## src/rtl/spi_master_query_pkg.sv

```systemverilog
// Shared definitions for the SPI mode-0 query master: FSM state encoding,
// default timing constants and a counter-width helper.
package spi_master_query_pkg;

  // Top-level transaction states
  typedef enum logic [2:0] {
    IDLE  = 3'd0,
    SETUP = 3'd1,
    SHIFT = 3'd2,
    GAP   = 3'd3,
    HOLD  = 3'd4,
    DONE  = 3'd5
  } stateT;

  localparam int DEF_DATAWIDTH = 8;
  localparam int DEF_CLK_DIV   = 25;  // 1 MHz SCK from 50 MHz
  localparam int DEF_MAX_BYTES = 16;
  localparam int DEF_CNT_WIDTH = 5;
  localparam int DEF_SS_SETUP  = 4;
  localparam int DEF_BYTE_GAP  = 50;
  localparam logic [7:0] DEF_TX_FILL = 8'h00;

  // Bits needed to hold the values 0..maxVal (at least one bit)
  function automatic int widthFor(input int maxVal);
    return (maxVal < 1) ? 1 : $clog2(maxVal + 1);
  endfunction

endpackage

```

## src/rtl/spi_master_byte_engine.sv

```systemverilog
// Byte shifter for the SPI mode-0 master: SCK divider, TX/RX shift registers.
// One 'start' pulse clocks out a full frame; 'byteDone' is high during the
// last cycle of the frame (the cycle whose closing edge is the final SCK fall).
module spi_master_byte_engine
  import spi_master_query_pkg::*;
#(
  parameter int DATAWIDTH_BUS = DEF_DATAWIDTH,
  parameter int CLK_DIV       = DEF_CLK_DIV
) (
  input  logic                     clk,
  input  logic                     srst,
  input  logic                     load,
  input  logic [DATAWIDTH_BUS-1:0] txByte,
  input  logic                     start,
  input  logic                     miso,
  output logic                     sck,
  output logic                     mosi,
  output logic                     byteDone,
  output logic [DATAWIDTH_BUS-1:0] rxByte
);

  localparam int DIV_W = widthFor(CLK_DIV - 1);
  localparam int BIT_W = widthFor(DATAWIDTH_BUS - 1);

  logic                     activeReg;
  logic                     sckReg;
  logic [DIV_W-1:0]         divCntReg;
  logic [BIT_W-1:0]         bitCntReg;
  logic [DATAWIDTH_BUS-1:0] txShiftReg;
  logic [DATAWIDTH_BUS-1:0] rxShiftReg;
  logic                     edgeDue;
  logic                     fallDue;

  // An SCK edge happens when the half-period divider expires
  assign edgeDue  = activeReg && (divCntReg == DIV_W'(CLK_DIV - 1));
  assign fallDue  = edgeDue && sckReg;
  assign byteDone = fallDue && (bitCntReg == BIT_W'(DATAWIDTH_BUS - 1));

  assign sck    = sckReg;
  assign mosi   = txShiftReg[DATAWIDTH_BUS-1];
  assign rxByte = rxShiftReg;

  // Divider, SCK toggle, MISO capture on rise, MOSI shift on fall
  always_ff @(posedge clk) begin
    if (srst) begin
      activeReg  <= 1'b0;
      sckReg     <= 1'b0;
      divCntReg  <= '0;
      bitCntReg  <= '0;
      txShiftReg <= '0;
      rxShiftReg <= '0;
    end else begin
      if (start) begin
        activeReg <= 1'b1;
        sckReg    <= 1'b0;
        divCntReg <= '0;
        bitCntReg <= '0;
      end else if (activeReg) begin
        if (edgeDue) begin
          divCntReg <= '0;
          sckReg    <= ~sckReg;
          if (!sckReg) begin
            rxShiftReg <= {rxShiftReg[DATAWIDTH_BUS-2:0], miso};
          end else begin
            bitCntReg <= bitCntReg + BIT_W'(1);  // wraps to 0 after the last bit
            if (byteDone) begin
              activeReg <= 1'b0;
            end
          end
        end else begin
          divCntReg <= divCntReg + DIV_W'(1);
        end
      end

      // A load (next byte) wins over the final shift of the current byte
      if (load) begin
        txShiftReg <= txByte;
      end else if (fallDue) begin
        txShiftReg <= {txShiftReg[DATAWIDTH_BUS-2:0], 1'b0};
      end
    end
  end

endmodule

```

## src/rtl/spi_master_query.sv

```systemverilog
// SPI mode-0 query master: sends a command byte, then clocks N fill bytes
// and hands each received response byte to the local requester.
// Optional abort support is built when SPI_MASTER_QUERY_ABORT_EN is defined.
module spi_master_query
  import spi_master_query_pkg::*;
#(
  parameter int DATAWIDTH_BUS = DEF_DATAWIDTH,
  parameter int CLK_DIV       = DEF_CLK_DIV,
  parameter int MAX_BYTES     = DEF_MAX_BYTES,
  parameter int CNT_WIDTH     = DEF_CNT_WIDTH,
  parameter int SS_SETUP      = DEF_SS_SETUP,
  parameter int BYTE_GAP      = DEF_BYTE_GAP,
  parameter logic [DATAWIDTH_BUS-1:0] TX_FILL = DATAWIDTH_BUS'(DEF_TX_FILL)
) (
  input  logic                     SPI_MASTER_QUERY_CLOCK_50,
  input  logic                     SPI_MASTER_QUERY_RESET_InHigh,
  input  logic                     SPI_MASTER_QUERY_START_In,
  input  logic [DATAWIDTH_BUS-1:0] SPI_MASTER_QUERY_CMD_InBus,
  input  logic [CNT_WIDTH-1:0]     SPI_MASTER_QUERY_NBYTES_InBus,
  input  logic                     SPI_MASTER_QUERY_MISO_In,
`ifdef SPI_MASTER_QUERY_ABORT_EN
  input  logic                     SPI_MASTER_QUERY_ABORT_In,
  output logic                     SPI_MASTER_QUERY_ABORTED_Out,
`endif
  output logic                     SPI_MASTER_QUERY_SCK_Out,
  output logic                     SPI_MASTER_QUERY_MOSI_Out,
  output logic                     SPI_MASTER_QUERY_SS_OutLow,
  output logic [DATAWIDTH_BUS-1:0] SPI_MASTER_QUERY_RXDATA_OutBus,
  output logic                     SPI_MASTER_QUERY_RXVALID_Out,
  output logic                     SPI_MASTER_QUERY_BUSY_Out,
  output logic                     SPI_MASTER_QUERY_DONE_Out
);

  localparam int CYC_MAX = (SS_SETUP > BYTE_GAP) ? SS_SETUP : BYTE_GAP;
  localparam int CYC_W   = widthFor(CYC_MAX);

  logic clk;
  logic srst;
  assign clk  = SPI_MASTER_QUERY_CLOCK_50;
  assign srst = SPI_MASTER_QUERY_RESET_InHigh;

  stateT                    stateReg, stateNext;
  logic [CYC_W-1:0]         cycCntReg, cycCntNext;
  logic [CNT_WIDTH-1:0]     nBytesReg;
  logic [CNT_WIDTH-1:0]     byteIdxReg;   // index of the byte on the wire; 0 = command
  logic [CNT_WIDTH-1:0]     nBytesClamped;
  logic [DATAWIDTH_BUS-1:0] rxDataReg;
  logic                     rxValidReg;
  logic                     ssReg;
  logic                     busyReg;
  logic                     doneReg;
  logic                     startAccept;
  logic                     abortTake;

  logic                     engLoad;
  logic                     engStart;
  logic [DATAWIDTH_BUS-1:0] engTxByte;
  logic                     engSck;
  logic                     engMosi;
  logic                     byteDone;
  logic [DATAWIDTH_BUS-1:0] engRxByte;

  assign startAccept   = (stateReg == IDLE) && SPI_MASTER_QUERY_START_In;
  assign nBytesClamped = (SPI_MASTER_QUERY_NBYTES_InBus > CNT_WIDTH'(MAX_BYTES)) ?
                         CNT_WIDTH'(MAX_BYTES) : SPI_MASTER_QUERY_NBYTES_InBus;

  spi_master_byte_engine #(
    .DATAWIDTH_BUS (DATAWIDTH_BUS),
    .CLK_DIV       (CLK_DIV)
  ) uEngine (
    .clk      (clk),
    .srst     (srst),
    .load     (engLoad),
    .txByte   (engTxByte),
    .start    (engStart),
    .miso     (SPI_MASTER_QUERY_MISO_In),
    .sck      (engSck),
    .mosi     (engMosi),
    .byteDone (byteDone),
    .rxByte   (engRxByte)
  );

  // Next-state logic, engine handshakes and phase-counter update
  always_comb begin
    stateNext = stateReg;
    engLoad   = 1'b0;
    engStart  = 1'b0;
    engTxByte = SPI_MASTER_QUERY_CMD_InBus;
    case (stateReg)
      IDLE: begin
        if (SPI_MASTER_QUERY_START_In) begin
          stateNext = SETUP;
          engLoad   = 1'b1;
        end
      end
      SETUP: begin
        if (abortTake) begin
          stateNext = HOLD;
        end else if (cycCntReg == CYC_W'(SS_SETUP - 1)) begin
          stateNext = SHIFT;
          engStart  = 1'b1;
        end
      end
      SHIFT: begin
        if (byteDone) begin
          if (abortTake || (byteIdxReg == nBytesReg)) begin
            stateNext = HOLD;
          end else begin
            stateNext = GAP;
            engLoad   = 1'b1;
            engTxByte = TX_FILL;
          end
        end
      end
      GAP: begin
        if (abortTake) begin
          stateNext = HOLD;
        end else if (cycCntReg == CYC_W'(BYTE_GAP - 1)) begin
          stateNext = SHIFT;
          engStart  = 1'b1;
        end
      end
      HOLD: begin
        if (cycCntReg == CYC_W'(SS_SETUP - 1)) begin
          stateNext = DONE;
        end
      end
      DONE: begin
        stateNext = IDLE;
      end
      default: begin
        stateNext = IDLE;
      end
    endcase

    // Phase counter restarts on every state change and is unused in SHIFT
    if ((stateNext != stateReg) || (stateReg == SHIFT)) begin
      cycCntNext = '0;
    end else begin
      cycCntNext = cycCntReg + CYC_W'(1);
    end
  end

  // State register, byte bookkeeping and registered link/handshake outputs
  always_ff @(posedge clk) begin
    if (srst) begin
      stateReg   <= IDLE;
      cycCntReg  <= '0;
      nBytesReg  <= '0;
      byteIdxReg <= '0;
      rxDataReg  <= '0;
      rxValidReg <= 1'b0;
      ssReg      <= 1'b1;
      busyReg    <= 1'b0;
      doneReg    <= 1'b0;
    end else begin
      stateReg   <= stateNext;
      cycCntReg  <= cycCntNext;
      rxValidReg <= 1'b0;
      if (startAccept) begin
        nBytesReg  <= nBytesClamped;
        byteIdxReg <= '0;
      end
      if ((stateReg == SHIFT) && byteDone) begin
        // The byte clocked during the command carries nothing useful
        if (byteIdxReg != '0) begin
          rxDataReg  <= engRxByte;
          rxValidReg <= 1'b1;
        end
        if (stateNext == GAP) begin
          byteIdxReg <= byteIdxReg + CNT_WIDTH'(1);
        end
      end
      ssReg   <= (stateNext == IDLE) || (stateNext == DONE);
      busyReg <= (stateNext != IDLE);
      doneReg <= (stateNext == DONE);
    end
  end

`ifdef SPI_MASTER_QUERY_ABORT_EN
  logic abortPendReg;
  logic abortedFlagReg;
  logic abortedReg;

  // Abort acts immediately between bytes; during a byte it waits for the boundary
  always_comb begin
    abortTake = 1'b0;
    if ((stateReg == SETUP) || (stateReg == GAP)) begin
      abortTake = SPI_MASTER_QUERY_ABORT_In;
    end else if ((stateReg == SHIFT) && byteDone) begin
      abortTake = SPI_MASTER_QUERY_ABORT_In || abortPendReg;
    end
  end

  // Latch abort requests seen mid-byte and remember an honoured abort until DONE
  always_ff @(posedge clk) begin
    if (srst) begin
      abortPendReg   <= 1'b0;
      abortedFlagReg <= 1'b0;
      abortedReg     <= 1'b0;
    end else begin
      if ((stateReg == SHIFT) && !byteDone) begin
        abortPendReg <= abortPendReg || SPI_MASTER_QUERY_ABORT_In;
      end else begin
        abortPendReg <= 1'b0;
      end
      if (stateReg == IDLE) begin
        abortedFlagReg <= 1'b0;
      end else if (abortTake) begin
        abortedFlagReg <= 1'b1;
      end
      abortedReg <= (stateNext == DONE) && abortedFlagReg;
    end
  end

  assign SPI_MASTER_QUERY_ABORTED_Out = abortedReg;
`else
  assign abortTake = 1'b0;
`endif

  assign SPI_MASTER_QUERY_SCK_Out       = engSck;
  assign SPI_MASTER_QUERY_MOSI_Out      = engMosi;
  assign SPI_MASTER_QUERY_SS_OutLow     = ssReg;
  assign SPI_MASTER_QUERY_RXDATA_OutBus = rxDataReg;
  assign SPI_MASTER_QUERY_RXVALID_Out   = rxValidReg;
  assign SPI_MASTER_QUERY_BUSY_Out      = busyReg;
  assign SPI_MASTER_QUERY_DONE_Out      = doneReg;

endmodule

```

## config.mk

```make
export PLATFORM = ihp-sg13g2
export DESIGN_NAME = spi_master_query
export DESIGN_NICKNAME = d
export VERILOG_FILES = /design/src/rtl/spi_master_query_pkg.sv /design/src/rtl/spi_master_byte_engine.sv /design/src/rtl/spi_master_query.sv
export SDC_FILE = /design/constraint.sdc
export NUM_CORES = 1
export LEC_CHECK = 0
export ABC_AREA = 1
export BUFFER_PORTS_ARGS = -buffer_cell sg13g2_buf_2
export CORE_MARGIN = 22
export CORE_UTILIZATION = 35
export CTS_CLUSTER_SIZE = 8
export DETAILED_ROUTE_END_ITERATION = 6
export GPL_TIMING_DRIVEN = 0
export HOLD_SLACK_MARGIN = 0.03
export PLACE_DENSITY = 0.54
export SETUP_SLACK_MARGIN = 0.02
export SLEW_MARGIN = 10
export SYNTH_ARGS = -nofsm -noshare
export SYNTH_HDL_FRONTEND = slang
export SYNTH_SLANG_ARGS = --single-unit
export TNS_END_PERCENT = 50
```

## constraint.sdc

```tcl
create_clock -name SPI_MASTER_QUERY_CLOCK_50 -period 1.5 [get_ports SPI_MASTER_QUERY_CLOCK_50]
set_clock_uncertainty 0.05 [all_clocks]
set_input_delay 0.075 -clock SPI_MASTER_QUERY_CLOCK_50 [delete_from_list [all_inputs] [get_ports SPI_MASTER_QUERY_CLOCK_50]]
set_output_delay 0.075 -clock SPI_MASTER_QUERY_CLOCK_50 [all_outputs]
set_load 0.02 [all_outputs]
```

# Word-level counts from Yosys, hierarchy flattened
# Index checks and enable logic that the tools add are counted.
# W data, S select, Z words.
# totals
ff_bits	57
output_inout_bits	14
inputBits	17
wordCells	84
# classes
n_reduce_logical	19
n_lt_le_gt_ge	1
n_mux	30
eq_ne	12
add_sub_neg	4
n_bitwise	3
# ops
cell	n
$mux W8	5
$mux W5	5
$mux W3	6
$pmux W3 S5	1
$mux W1	11
$add A5 B1 Y5 const B	2
$eq A3 B2 Y1 const B	3
$eq A3 B3 Y1 const B	3
$add A6 B1 Y6 const B	1
$eq A6 B2 Y1 const B	1
$eq A6 B6 Y1 const B	1
$logic_not A3 Y1	2
$reduce_or A2 Y1	3
$eq A5 B5 Y1	1
$eq A5 B5 Y1 const B	1
$gt A5 B5 Y1 const B	1
$logic_and A1 B1 Y1	5
$reduce_bool A5 Y1	1
$pmux W1 S2	2
$reduce_and A2 Y1	2
$reduce_and A4 Y1	1
$add A3 B1 Y3 const B	1
$eq A3 B1 Y1 const B	1
$ne A3 B3 Y1	1
other kinds (5)	8

# Logic depth before layout (Yosys ltp)
# Gate-level depths: netlist (run 1).
# depth
ltp_word	9
ltp_mapped	12
mapped_depth_nobuf	12

# Hierarchy
# A second synthesis (run 1) with hierarchy kept.
# hier_totals
hier_cells	328
hier_area_um2	5205.3
# modules_own_cells
mod	seq_area_each_um2	instances	area_each_um2	cells_each
spi_master_query	1518.7	1	2882.9	187
spi_master_byte_engine	1273.7	1	2322.4	141

# Worst setup path before layout (run 1)
# OpenSTA, ideal clock, no wires.
# synth_timing
path_kind	register -> register
start	register uEngine.activeReg
end	register cycCntReg[0]
path_buffers	0
stages_incl_launch_ff	11
synth_period_minus_slack_ns	1.258
arrival_ns	1.083
setup_ns	0.125
path_slack_ns	0.242
required_ns	1.325
cell_sequence	dfrbpq_1 -> nand2_2 -> nor2_2 -> nand3_1 -> nor2b_2 -> nand3_1 -> nand2_1 -> nor2_1 -> xnor2_1 -> nand2_1 -> nor2_1
# synth_between
elab_chain_cells	8
# synth_rtl
element	line_no	text
from (decl)	spi_master_byte_engine.sv:25	logic activeReg;
from (signal assigned)	spi_master_byte_engine.sv:46	activeReg <= 1'b0;
from (signal assigned)	spi_master_byte_engine.sv:54	activeReg <= 1'b1;
from (signal assigned)	spi_master_byte_engine.sv:67	activeReg <= 1'b0;
$logic_and A1 B1 Y1	spi_master_byte_engine.sv:35	assign edgeDue = activeReg && (divCntReg == DIV_W'(CLK_DIV - 1));
$logic_and A1 B1 Y1	spi_master_byte_engine.sv:36	assign fallDue = edgeDue && sckReg;
$logic_and A1 B1 Y1	spi_master_byte_engine.sv:37	assign byteDone = fallDue && (bitCntReg == BIT_W'(DATAWIDTH_BUS - 1));
$mux W3	spi_master_query.sv:105	if (byteDone) begin
$pmux W3 S5	spi_master_query.sv:89	case (stateReg)
$ne A3 B3 Y1	spi_master_query.sv:137	if ((stateNext != stateReg) || (stateReg == SHIFT)) begin
$logic_or A1 B1 Y1	spi_master_query.sv:137	
$reduce_or A2 Y1 (no source line)	-	
to (signal assigned)	spi_master_query.sv:158	cycCntReg <= cycCntNext;
to (decl)	spi_master_query.sv:43	logic [CYC_W-1:0] cycCntReg, cycCntNext;
# No other way between the ends.
# A chain may end at the register's enable or synchronous reset.

# Worst setup path after layout (run 1)
# layout_timing
start	register uEngine.divCntReg[4]
end	register byteIdxReg[4]
# layout_between
elab_chain_cells	9
elab_cells_between_ends	10
cone_classes	2 x eq/ne; 4 x mux; 4 x reduce/logical
# layout_rtl
element	line_no	text
from (decl)	spi_master_byte_engine.sv:27	logic [DIV_W-1:0] divCntReg;
from (signal assigned)	spi_master_byte_engine.sv:71	divCntReg <= divCntReg + DIV_W'(1);
$eq A5 B5 Y1 *	spi_master_byte_engine.sv:35	
$logic_and A1 B1 Y1 *	spi_master_byte_engine.sv:35	
$logic_and A1 B1 Y1 *	spi_master_byte_engine.sv:36	
$logic_and A1 B1 Y1 *	spi_master_byte_engine.sv:37	
$mux W3	spi_master_query.sv:105	
$pmux W3 S5	spi_master_query.sv:89	
$eq A3 B2 Y1	spi_master_query.sv:170	if (stateNext == GAP) begin
$mux W5	spi_master_query.sv:170	
$mux W5 *	spi_master_query.sv:164	if ((stateReg == SHIFT) && byteDone) begin
to (signal assigned)	spi_master_query.sv:171	byteIdxReg <= byteIdxReg + CNT_WIDTH'(1);
to (decl)	spi_master_query.sv:45	logic [CNT_WIDTH-1:0] byteIdxReg;
# Every way passes the cells marked *; elsewhere a longest branch is shown, timed or not.

==> impl_metrics.csv, run 1 <==
group,metric,value,unit
run_status,run_status,"complete, but fails checks",
run_status,violations,"max-fanout violations",
job,maxCapViolCount,0,
timing,drv_slew,0,
clocking,htree_levels,4,
synth,netlist_area,0.004803,sq mm
worst_hold_path,worst_hold_path_type,"in2reg",
synth,postSynthCellCount,293,
finish,fin_util,48.86,%
floorplan,fp-row-count,30,
power_and_ir_drop,p_total,3582,uW
finish,fin_cells,442,
clocking,clk_latency,330,ps
finish,fin_nets,454,
timing,hold_viol,0,
routing,vias,2206,
routing,drt_iter0_markers,97,
worst_setup_path,crit_required,1660,ps
power_and_ir_drop,power.leakage,0.4515,uW
clocking,clk_pin_slew_worst_paths,30,ps
global_route,grt_max_degree,17,
routing,vias_per_cell,4.991,
floorplan,dieHeight,161.1,um
global_route,grt_pass1_vias,2283,
routing,drc_errors,0,
worst_setup_path,crit_path_end_kind,"register",
clocking,clock-sinks,57,
power_and_ir_drop,p_per_area,554.2,mW/mm^2
synth,synth_area_per_cell,16.39,sq um
clocking,cts-root-buf,"buf_4",
timing,min_period,1386,ps
clocking,cts_buffer_depth,2,
synth,yosysUniqueCellTypes,25,
global_route,top_usage_layer,"Metal2",
global_route,metal4_usage,0,%
timing,fmax,721.7,MHz
floorplan,initial_core_util,36.31,%
synth,synth_area_leader_cell,"dfrbpq_1",
routing,drt_wl_total,8.525,mm
global_route,grt_pass1_wl,13.69,mm
worst_setup_path,r2r_start,"uEngine.divCntReg[4]$_SDFFE_PP0P_",
worst_setup_path,reg2reg_depth,10,
global_route,overflow,0,
synth,yosys-top-cells-count,"dfrbpq_1 (57), nor2_1 (35), inv_1 (32)",
worst_setup_path,crit_path_start_kind,"register",
routing,drt-pass1-iter-count,4,
synth,yosysMostFrequentCell,"dfrbpq_1",
timing,post-route-period-util,92.37,%
floorplan,tap_cells,0,
floorplan,io_pins,31,
timing,tightest_slew,218.1,ps
worst_setup_path,crit_fanout,5,
timing,finalSetupViolCount,0,
synth,ys_warn_count,1,
floorplan,die_area,0.02597,sq mm
worst_setup_path,crit_type,"reg2reg",
floorplan,die_x,161.1,um
timing,maxSlewHeadroom,91.30,%
clocking,cts_inserted_buffers,17,
synth,synth_flop_cell,"dfrbpq_1",
worst_setup_path,ff2ff_setup_slack,110,ps
routing,wl_per_cell,19.29,um
synth,synth_seq_cells,57,
clocking,cts_tree,"built",
floorplan,core_area,0.01323,sq mm
synth,netlist.area_leader.share,58.14,%
finish,diodes,0,
synth,synth-seq-area-share,58.14,%
worst_hold_path,whs_path_depth,3,
power_and_ir_drop,ir_drop,0.009395,V
finish,drive_above_1_share,18.10,%
global_route,antenna_found_initial,0,
worst_hold_path,hp-start,"SPI_MASTER_QUERY_RESET_InHigh",
timing,drv_fanout,1,
placement,dp_hpwl,6.076,mm
global_route,use_metal3,7.301,%
placement,gp_congestion,0.4929,
placement,placedCellCount,387,
synth,synth.area.top_cells,"dfrbpq_1 (58%), a21oi_1 (5.9%), o21ai_1 (5.5%)",
global_route,metal2_usage,12.30,%
worst_setup_path,r2r_end,"byteIdxReg[4]$_SDFF_PP0_",
routing,ant_nets,0,
worst_hold_path,hold_end,"uEngine.activeReg$_SDFF_PP0_",
timing,rsz0062_at_grt,"true",
worst_setup_path,worst_ep_arrival_time,1540,ps
placement,port_buffers,29,
global_route,gr-usage-all-layers,4.753,%
finish,synthToLayoutAreaGrowth,34.57,%
[worst max-delay path by stage]
| stage | start | cells after the start | endpoint | slack, ps |
|---|---|---|---|---|
| CTS | stateReg[0]$_SDFF_PP0_ | 11 | uEngine.txShiftReg[5]$_SDFFE_PP0P_ | 30 |
| global placement | uEngine.activeReg$_SDFF_PP0_ | 10 | cycCntReg[0]$_SDFF_PP0_ | -80 |
| floorplan | uEngine.activeReg$_SDFF_PP0_ | 10 | cycCntReg[0]$_SDFF_PP0_ | 240 |
| finish | uEngine.divCntReg[4]$_SDFFE_PP0P_ | 10 | byteIdxReg[4]$_SDFF_PP0_ | 110 |
| detailed placement | uEngine.activeReg$_SDFF_PP0_ | 10 | SPI_MASTER_QUERY_RXDATA_OutBus[5]$_SDFFE_PP0P_ | -130 |
| global route | uEngine.divCntReg[2]$_SDFFE_PP0P_ | 11 | byteIdxReg[4]$_SDFF_PP0_ | -7 |
[through the flow]
stage	setup slack, ps	area [sq um]	hold slack (ps)	setup TNS [ps]
after floorplan	242.1	5209	128.1	0
after global placement	-80.41	5472	195.8	-433.3
after detailed placement	-129.1	5538	199.9	-1259
after CTS	29.30	6310	36.50	0
after global routing	-7.047	6463	50.60	-16.19
final	114.5	6463	45.07	0
[repair_timing]
| action | in CTS | in global routing |
|---|---|---|
| hold buffers | 19 | 0 |
| endpoints found under the hold margin | 16 | 0 |
| setup buffers | 2 | 10 |
| pin swaps | 1 | 6 |
| gates resized for setup | 7 | 20 |
| setup endpoints to repair | 19 | 29 |
[where the power goes]
group,switching [uW],internal (uW)
logic,106,85.7
clock network,453,815
registers,16.0,2110
total,575,3010
[layout make-up]
| cell class | instances | area [sq um] |
|---|---|---|
| Clock buffer | 17 | 391.9 |
| Inverter | 33 | 192.3 |
| Timing Repair Buffer | 69 | 751.2 |
| Sequential cell | 57 | 2800 |
| Tie cell | 57 | 413.7 |
| Buffer | 8 | 70.76 |
| Clock inverter | 7 | 38.10 |
| Fill cell | 802 | 6764 |
| Multi-Input combinational cell | 194 | 1805 |
[cell usage in the layout, fill, tap and decap left out, types with 4 or more instances in the layout]
cell and count:
o21ai_1 29, inv_1 37, dfrbpq_1 53, xnor2_1 7
dlygate4sd3_1 19, a21oi_1 29, nand2_1 26, nor2_2 6
buf_1 20, xor2_1 5, tiehi 57, nand3_1 12
nor2_1 30, nor3_1 17, dfrbpq_2 4, a22oi_1 7
buf_4 5, buf_2 34, buf_8 16, nor2b_1 7
nand2_2 4
[routing by layer]
| metal | routed length (um) | vias up |
|---|---|---|
| Metal1 | - | 1252 |
| Metal2 | 4913 | 948 |
| Metal3 | 3593 | 6 |
| Metal4 | 17 | 0 |
| Metal5 | 0 | - |
[sequential cells by signal, indices dropped and copies added, names as in the netlist]
name and cells:
SPI_MASTER_QUERY_RXDATA_OutBus 8, uEngine.rxByte 8, uEngine.txShiftReg 8, cycCntReg 6, byteIdxReg 5, nBytesReg 5
uEngine.divCntReg 5, stateReg 3, uEngine.bitCntReg 3, SPI_MASTER_QUERY_BUSY_Out 1, SPI_MASTER_QUERY_DONE_Out 1, SPI_MASTER_QUERY_RXVALID_Out 1
SPI_MASTER_QUERY_SS_OutLow 1, uEngine.activeReg 1, uEngine.sck 1
[worst max-delay path, stage by stage (launching register included)]
cell	delay, ps
dfrbpq_1	200
nand2_2	60
nor2_2	60
nand3_1	110
nor2b_2	120
nand3_1	120
buf_2	110
nor3_2	160
nand3_1	130
nand2_1	50
nor2b_2	90
[cell families after synthesis]
family                    after synthesis  share of synthesized area, %
and+or+nand+nor                       115                         19.99
AOI/OAI and AO/OA                      67                         12.92
DFF                                    57                         58.14
buffers and inverters                  41                         5.176
xor gates and xnor gates               12                         3.627
other                                   1                        0.1511
No activity file was read; power rests on OpenSTA's default activity.
==> inputs of run 2 (changes only) <==
--- a/config.mk
+++ b/config.mk
@@ -8,12 +8,12 @@
 export ABC_AREA = 1
 export BUFFER_PORTS_ARGS = -buffer_cell sg13g2_buf_2
 export CORE_MARGIN = 22
-export CORE_UTILIZATION = 35
+export CORE_UTILIZATION = 50
 export CTS_CLUSTER_SIZE = 8
 export DETAILED_ROUTE_END_ITERATION = 6
 export GPL_TIMING_DRIVEN = 0
 export HOLD_SLACK_MARGIN = 0.03
-export PLACE_DENSITY = 0.54
+export PLACE_DENSITY = 0.69
 export SETUP_SLACK_MARGIN = 0.02
 export SLEW_MARGIN = 10
 export SYNTH_ARGS = -nofsm -noshare
--- a/constraint.sdc
+++ b/constraint.sdc
@@ -2,4 +2,4 @@
 set_clock_uncertainty 0.05 [all_clocks]
 set_input_delay 0.075 -clock SPI_MASTER_QUERY_CLOCK_50 [delete_from_list [all_inputs] [get_ports SPI_MASTER_QUERY_CLOCK_50]]
 set_output_delay 0.075 -clock SPI_MASTER_QUERY_CLOCK_50 [all_outputs]
-set_load 0.02 [all_outputs]
+set_load 0.005 [all_outputs]
==> impl_metrics.csv, run 2 (synthesis results as in run 1) <==
group,metric,value,unit
floorplan,fp-row-count,25,
timing,tightest_slew,229.3,ps
worst_setup_path,crit_path_end_kind,"register",
power_and_ir_drop,ir_drop,0.01228,V
worst_setup_path,crit_path_start_kind,"register",
floorplan,core_area,0.009253,sq mm
floorplan,die_area,0.02017,sq mm
clocking,cts_buffer_depth,2,
global_route,grt_pass1_vias,2300,
floorplan,tap_cells,0,
placement,place_area,0.005538,sq mm
placement,placedCellCount,387,
routing,drc_errors,0,
power_and_ir_drop,p_switching,566.5,uW
routing,wl_metal2,4.905,mm
placement,port_buffers,29,
timing,drv_slew,0,
power_and_ir_drop,p_per_area,555.3,mW/mm^2
finish,final-seq-area,0.002803,sq mm
floorplan,initial_core_util,51.90,%
routing,drt_iter0_markers,107,
clocking,clk_latency,330,ps
finish,final_cell_mix,"tiehi (57), dfrbpq_1 (51), inv_1 (36)",
finish,multiInputGateArea,0.001811,sq mm
worst_setup_path,path_cells,"nand2_2 > nor2_2 > nand3_1 > nor2b_2 > nand3_1 > buf_4 > nor3_2 > buf_1 > and2_1 > a21oi_2 > nor2_2",
routing,drt-pass1-iter-count,4,
clocking,cts_inserted_buffers,17,
finish,final_common_cell,"tiehi",
worst_setup_path,path_buf_inv,2,
routing,vias_per_cell,5.088,
power_and_ir_drop,p_total,3578,uW
global_route,grt_pass1_wl,13.46,mm
worst_setup_path,worst_ep_arrival_time,1620,ps
worst_setup_path,crit_fanout,5,
routing,vias,2249,
power_and_ir_drop,p_comb_share,5.4,%
worst_setup_path,critPathSlowestCell,"dfrbpq_2",
job,maxCapViolCount,0,
finish,fin_cells,442,
power_and_ir_drop,power_frac_clock,35.2,%
routing,drt_wl_total,8.570,mm
finish,drive_above_1_share,19.46,%
run_status,run_status,"complete, but fails checks",
routing,wl_metal4,257,um
clocking,cts_tree,"built",
power_and_ir_drop,switching_share,15.83,%
routing,route.metal3.wl,3.407,mm
clocking,cts-root-buf,"buf_4",
finish,diodes,0,
placement,dp_hpwl,6.203,mm
timing,hold_viol,0,
timing,rsz0062_at_grt,"true",
finish,final_cell_area,0.006443,sq mm
global_route,grt_max_degree,17,
placement,gp_congestion,0.4740,
floorplan,die_x,142.0,um
floorplan,dieHeight,142.0,um
worst_hold_path,worst_hold_path_type,"in2reg",
timing,drv_fanout,1,
finish,fillers,436,
finish,fin_nets,454,
clocking,clock-sinks,57,
worst_setup_path,crit_required,1660,ps
worst_setup_path,crit_family,"simple AND/OR/NAND/NOR gates",
power_and_ir_drop,power.leakage,0.2164,uW
run_status,violations,"max-fanout violations",
routing,wl_per_cell,19.39,um
clocking,clk_pin_slew_worst_paths,30,ps
clocking,htree_levels,4,
routing,ant_nets,0,
power_and_ir_drop,seq_power_share,59.3,%
timing,finalSetupViolCount,0,
timing,fmax,686.4,MHz
global_route,gr-usage-all-layers,6.192,%
worst_setup_path,crit_type,"reg2reg",
timing,maxSlewHeadroom,90.86,%
power_and_ir_drop,intPower,3011,uW
global_route,overflow,0,
worst_setup_path,max_stage_delay,210,ps
global_route,antenna_found_initial,0,
finish,synthToLayoutAreaGrowth,34.15,%
timing,min_period,1457,ps
timing,post-route-period-util,97.13,%
floorplan,io_pins,31,
## run 2: changes by cell type in the layout (fill, tap and decap cells not counted), sizes merged
cell / before / now
buf: 75 / 79
dlygate4sd3: 19 / 15
## run 2: metal layers
metal   vias to the layer above  share of wire, %  GRT usage [%]
Metal5                        -                 0              0
Metal4                        0               3.0        0.09416
Metal3                       45                40          9.097
Metal2                      951                57          16.53
Metal1                     1253                 -              -
## run 2: power groups by stage
stage,sequential [uW],combinational [uW],clock [uW]
after floorplan,2140,96.5,0
after global placement,2140,137,0
after detailed placement,2140,145,0
after CTS,2120,171,1290
after global routing,2130,217,1350
final,2120,195,1260
## run 2: worst paths after layout
check	startpoint	endpoint	slack, ps	cells after the start
worst max-delay path	uEngine.activeReg$_SDFF_PP0_	byteIdxReg[3]$_SDFF_PP0_	40	11
worst min-delay path	SPI_MASTER_QUERY_START_In	uEngine.txShiftReg[1]$_SDFFE_PP0P_	80	6
worst max register to register	uEngine.activeReg$_SDFF_PP0_	byteIdxReg[3]$_SDFF_PP0_	40	11
worst min register to register	cycCntReg[0]$_SDFF_PP0_	cycCntReg[0]$_SDFF_PP0_	220	1
## run 2: worst reg2reg max path: cells and delay by family (launching register included)
kind                   cells  stage delay (ps)
DFF                        1              210
buffers and inverters      2              220
AOI/OAI and AO/OA          1               40
and+or+nand+nor            8              810
## run 2: per-stage QoR
| stage | hold slack, ps | util [%] | setup WS [ps] | TNS (ps) |
|---|---|---|---|---|
| after detailed placement | 190.9 | 59.84 | -89.83 | -835.9 |
| after global routing | 83.49 | 69.63 | -96.07 | -360.6 |
| after floorplan | 128.1 | - | 243.7 | 0 |
| after CTS | 101.7 | 67.39 | 6.475 | 0 |
| after global placement | 193.6 | 59.14 | -48.98 | -233.1 |
| final | 84.33 | 69.63 | 43.12 | 0 |
## run 2: cell type report
cell class / instances / area share [%]
flip-flops and latches: 57 / 43.51
multi-input cells: 194 / 28.10
repair buffers: 69 / 11.32
tie cells: 57 / 6.421
clock buffers: 17 / 6.083
inverters: 33 / 2.957
plain buffers: 8 / 1.014
clock inverters: 7 / 0.5914
## run 2: repair_timing
item / in CTS / in global routing
gates resized for setup: 5 / 27
setup buffers: 1 / 15
endpoints found under the hold margin: 15 / 0
endpoints found under the setup margin: 20 / 28
hold buffers: 15 / 0
pin swaps: 1 / 7
==> inputs of run 3 (changes only) <==
--- a/config.mk
+++ b/config.mk
@@ -5,15 +5,15 @@
 export SDC_FILE = /design/constraint.sdc
 export NUM_CORES = 1
 export LEC_CHECK = 0
-export ABC_AREA = 1
+export ABC_AREA = 0
 export BUFFER_PORTS_ARGS = -buffer_cell sg13g2_buf_2
 export CORE_MARGIN = 22
-export CORE_UTILIZATION = 50
+export CORE_UTILIZATION = 47
 export CTS_CLUSTER_SIZE = 8
 export DETAILED_ROUTE_END_ITERATION = 6
 export GPL_TIMING_DRIVEN = 0
 export HOLD_SLACK_MARGIN = 0.03
-export PLACE_DENSITY = 0.69
+export PLACE_DENSITY = 0.65
 export SETUP_SLACK_MARGIN = 0.02
 export SLEW_MARGIN = 10
 export SYNTH_ARGS = -nofsm -noshare
==> impl_metrics.csv, run 3 <==
group,metric,value,unit
worst_setup_path,reg2reg_depth,8,
finish,diodes,0,
floorplan,initial_core_util,48.49,%
worst_setup_path,critPathCapture,"stateReg[1]$_SDFF_PP0_",
worst_setup_path,worst_ep_arrival_time,1560,ps
worst_setup_path,crit_fanout,8,
synth,yosysMostFrequentCell,"dfrbpq_1",
timing,fmax,711.7,MHz
power_and_ir_drop,p_total,3543,uW
synth,postSynthCellCount,269,
timing,maxSlewHeadroom,89.63,%
power_and_ir_drop,power.leakage,0.2926,uW
clocking,cts_tree,"built",
routing,drt_wl_total,8.642,mm
finish,drive_above_1_share,15.42,%
worst_setup_path,crit_type,"reg2reg",
placement,gp_congestion,0.4879,
placement,pre_cts_ws,-142.7,ps
finish,fillers,565,
routing,wl_per_cell,21.50,um
routing,vias_per_cell,5.137,
timing,hold_viol,0,
synth,netlist_area,0.005202,sq mm
worst_setup_path,crit_path_start_kind,"register",
finish,fin_cells,402,
worst_setup_path,ff2ff_setup_slack,90,ps
floorplan,fp-row-count,27,
synth,synth-xor-area-share,5.023,%
worst_setup_path,crit_path_end_kind,"register",
floorplan,die_x,149.2,um
power_and_ir_drop,ir_drop,0.005299,V
timing,min_period,1405,ps
synth,synth_area_per_cell,19.34,sq um
timing,drv_slew,0,
clocking,cts_inserted_buffers,17,
synth,synth.area.top_cells,"dfrbpq_1 (54%), mux2_1 (12%), nor2b_1 (4.7%)",
placement,port_buffers,29,
worst_setup_path,crit_required,1650,ps
synth,ys_warn_count,1,
worst_setup_path,max_stage_delay,230,ps
routing,vias,2065,
routing,ant_nets,0,
clocking,cts-root-buf,"buf_4",
clocking,clock-sinks,57,
worst_setup_path,path_cells,"nand3_1 > nor4_2 > buf_2 > buf_8 > buf_2 > nand3_1 > nor4_1 > nor3_1",
placement,place_area,0.005922,sq mm
placement,placedCellCount,361,
synth,synthSimpleGateAreaFrac,23.33,%
floorplan,io_pins,31,
synth,synth_area_leader_cell,"dfrbpq_1",
timing,drv_fanout,1,
run_status,violations,"max-fanout violations",
clocking,cts_buffer_depth,2,
synth,synth_seq_cells,57,
timing,tightest_slew,260.1,ps
finish,synthToLayoutAreaGrowth,27.49,%
clocking,clk_latency,330,ps
worst_hold_path,worst_hold_path_type,"in2reg",
global_route,grt_max_degree,17,
synth,synth-seq-area-share,53.68,%
clocking,clk_pin_slew_worst_paths,30,ps
floorplan,die_area,0.02226,sq mm
worst_setup_path,path_depth,8,
worst_setup_path,crit_start,"uEngine.sck$_SDFFE_PP0P_",
power_and_ir_drop,p_per_area,534.2,mW/mm^2
synth,synth_flop_cell,"dfrbpq_1",
worst_setup_path,crit_family,"simple AND/OR/NAND/NOR gates",
routing,drt_iter0_markers,67,
global_route,gr-usage-all-layers,5.687,%
routing,drt-pass1-iter-count,4,
worst_setup_path,r2r_start,"uEngine.sck$_SDFFE_PP0P_",
run_status,run_status,"complete, but fails checks",
placement,dp_hpwl,6.338,mm
synth,netlist.area_leader.share,53.68,%
worst_setup_path,path_buf_inv,3,
clocking,htree_levels,4,
global_route,grt_pass1_vias,2195,
worst_setup_path,r2r_end,"stateReg[1]$_SDFF_PP0_",
worst_setup_path,critPathSlowestCell,"dfrbpq_1",
timing,post-route-period-util,93.68,%
timing,layout_setup_ws,94.82,ps
floorplan,dieHeight,149.2,um
floorplan,tap_cells,0,
job,maxCapViolCount,0,
finish,fin_nets,414,
timing,rsz0062_at_grt,"true",
global_route,overflow,0,
finish,fin_util,61.81,%
synth,synth_mux_area_share,12.28,%
floorplan,core_area,0.01073,sq mm
finish,final_cell_mix,"dfrbpq_1 (57), tiehi (57), buf_2 (34)",
finish,final_cell_area,0.006632,sq mm
synth,yosysUniqueCellTypes,30,
routing,drc_errors,0,
global_route,grt_pass1_wl,13.82,mm
synth,synth_comb_area_leader,"simple AND/OR/NAND/NOR gates",
synth,yosys-top-cells-count,"dfrbpq_1 (57), mux2_1 (33), nor2b_1 (27)",
global_route,antenna_found_initial,0,
timing,finalSetupViolCount,0,
synth,synth_compound_area_share,2.964,%
==> run 3: power by group <==
part / total (uW) / switching, uW / internal (uW)
Sequential: 2110 / 13.3 / 2090
Combinational: 177 / 87.2 / 89.3
Clock: 1260 / 444 / 815
==> run 3: kinds of logic (layout without fill, tap and decap cells) <==
family,count (synthesis),count (layout)
compound gates,16,16
xor+xnor,18,18
buf+inv,14,91
flops,57,57
mux,35,35
other cells,1,57
simple gates,128,128
==> run 3: worst min path at each step <==
| stage | from | to | cells past startpoint |
|---|---|---|---|
| 2_1_floorplan | SPI_MASTER_QUERY_NBYTES_InBus[4] | nBytesReg[4]$_SDFFE_PP0P_ | 2 |
| 3_3_place_gp | SPI_MASTER_QUERY_CMD_InBus[0] | uEngine.txShiftReg[0]$_SDFFE_PP0P_ | 3 |
| 3_5_place_dp | SPI_MASTER_QUERY_CMD_InBus[0] | uEngine.txShiftReg[0]$_SDFFE_PP0P_ | 3 |
| 4_1_cts | SPI_MASTER_QUERY_RESET_InHigh | byteIdxReg[2]$_SDFF_PP0_ | 3 |
| 5_1_grt | SPI_MASTER_QUERY_RESET_InHigh | byteIdxReg[2]$_SDFF_PP0_ | 3 |
| 6_report | SPI_MASTER_QUERY_RESET_InHigh | byteIdxReg[2]$_SDFF_PP0_ | 3 |
==> run 3: routing by layer <==
metal   part of all wire, %  vias to the layer above  wire (um)  global-route usage, %
Metal3                   40                       23       3478                  8.049
Metal2                   58                      867       5035                  15.67
Metal4                  1.5                        0        127                      0
Metal1                    -                     1175          -                      -
Metal5                    0                        -          0                      0
==> run 3: area by class of cell <==
type                       count  area (sq um)  share of cell area (%)
clock inverter                 7         38.10                  0.5746
buffer                        12         128.8                   1.943
sequential                    57          2792                   42.11
multi-input combinational    197          2268                   34.20
inverter                       2         10.89                  0.1642
tie                           57         413.7                   6.238
clock buffer                  17         391.9                   5.910
timing repair buffer          53         587.9                   8.865
==> run 3: repair_timing <==
item,4_1_cts,5_1_grt
setup endpoints to repair,9,25
hold buffers,14,0
hold endpoints to repair,14,0
setup buffers,2,1
gates resized for setup,1,3
pin swaps,1,1
==> run 3: tightest hold or removal path: stages <==
cell    delay, ps
buf_1         170
nor3_1         80
mux2_1        110
==> run 3: metrics by stage <==
| stage | hold slack [ps] | TNS [ps] |
|---|---|---|
| 3_5_place_dp | 199.7 | -1028 |
| 4_1_cts | 100.2 | 0 |
| 5_1_grt | 104.8 | 0 |
| 6_report | 91.83 | 0 |
| 2_1_floorplan | 130.8 | 0 |
| 3_3_place_gp | 202.5 | 0 |
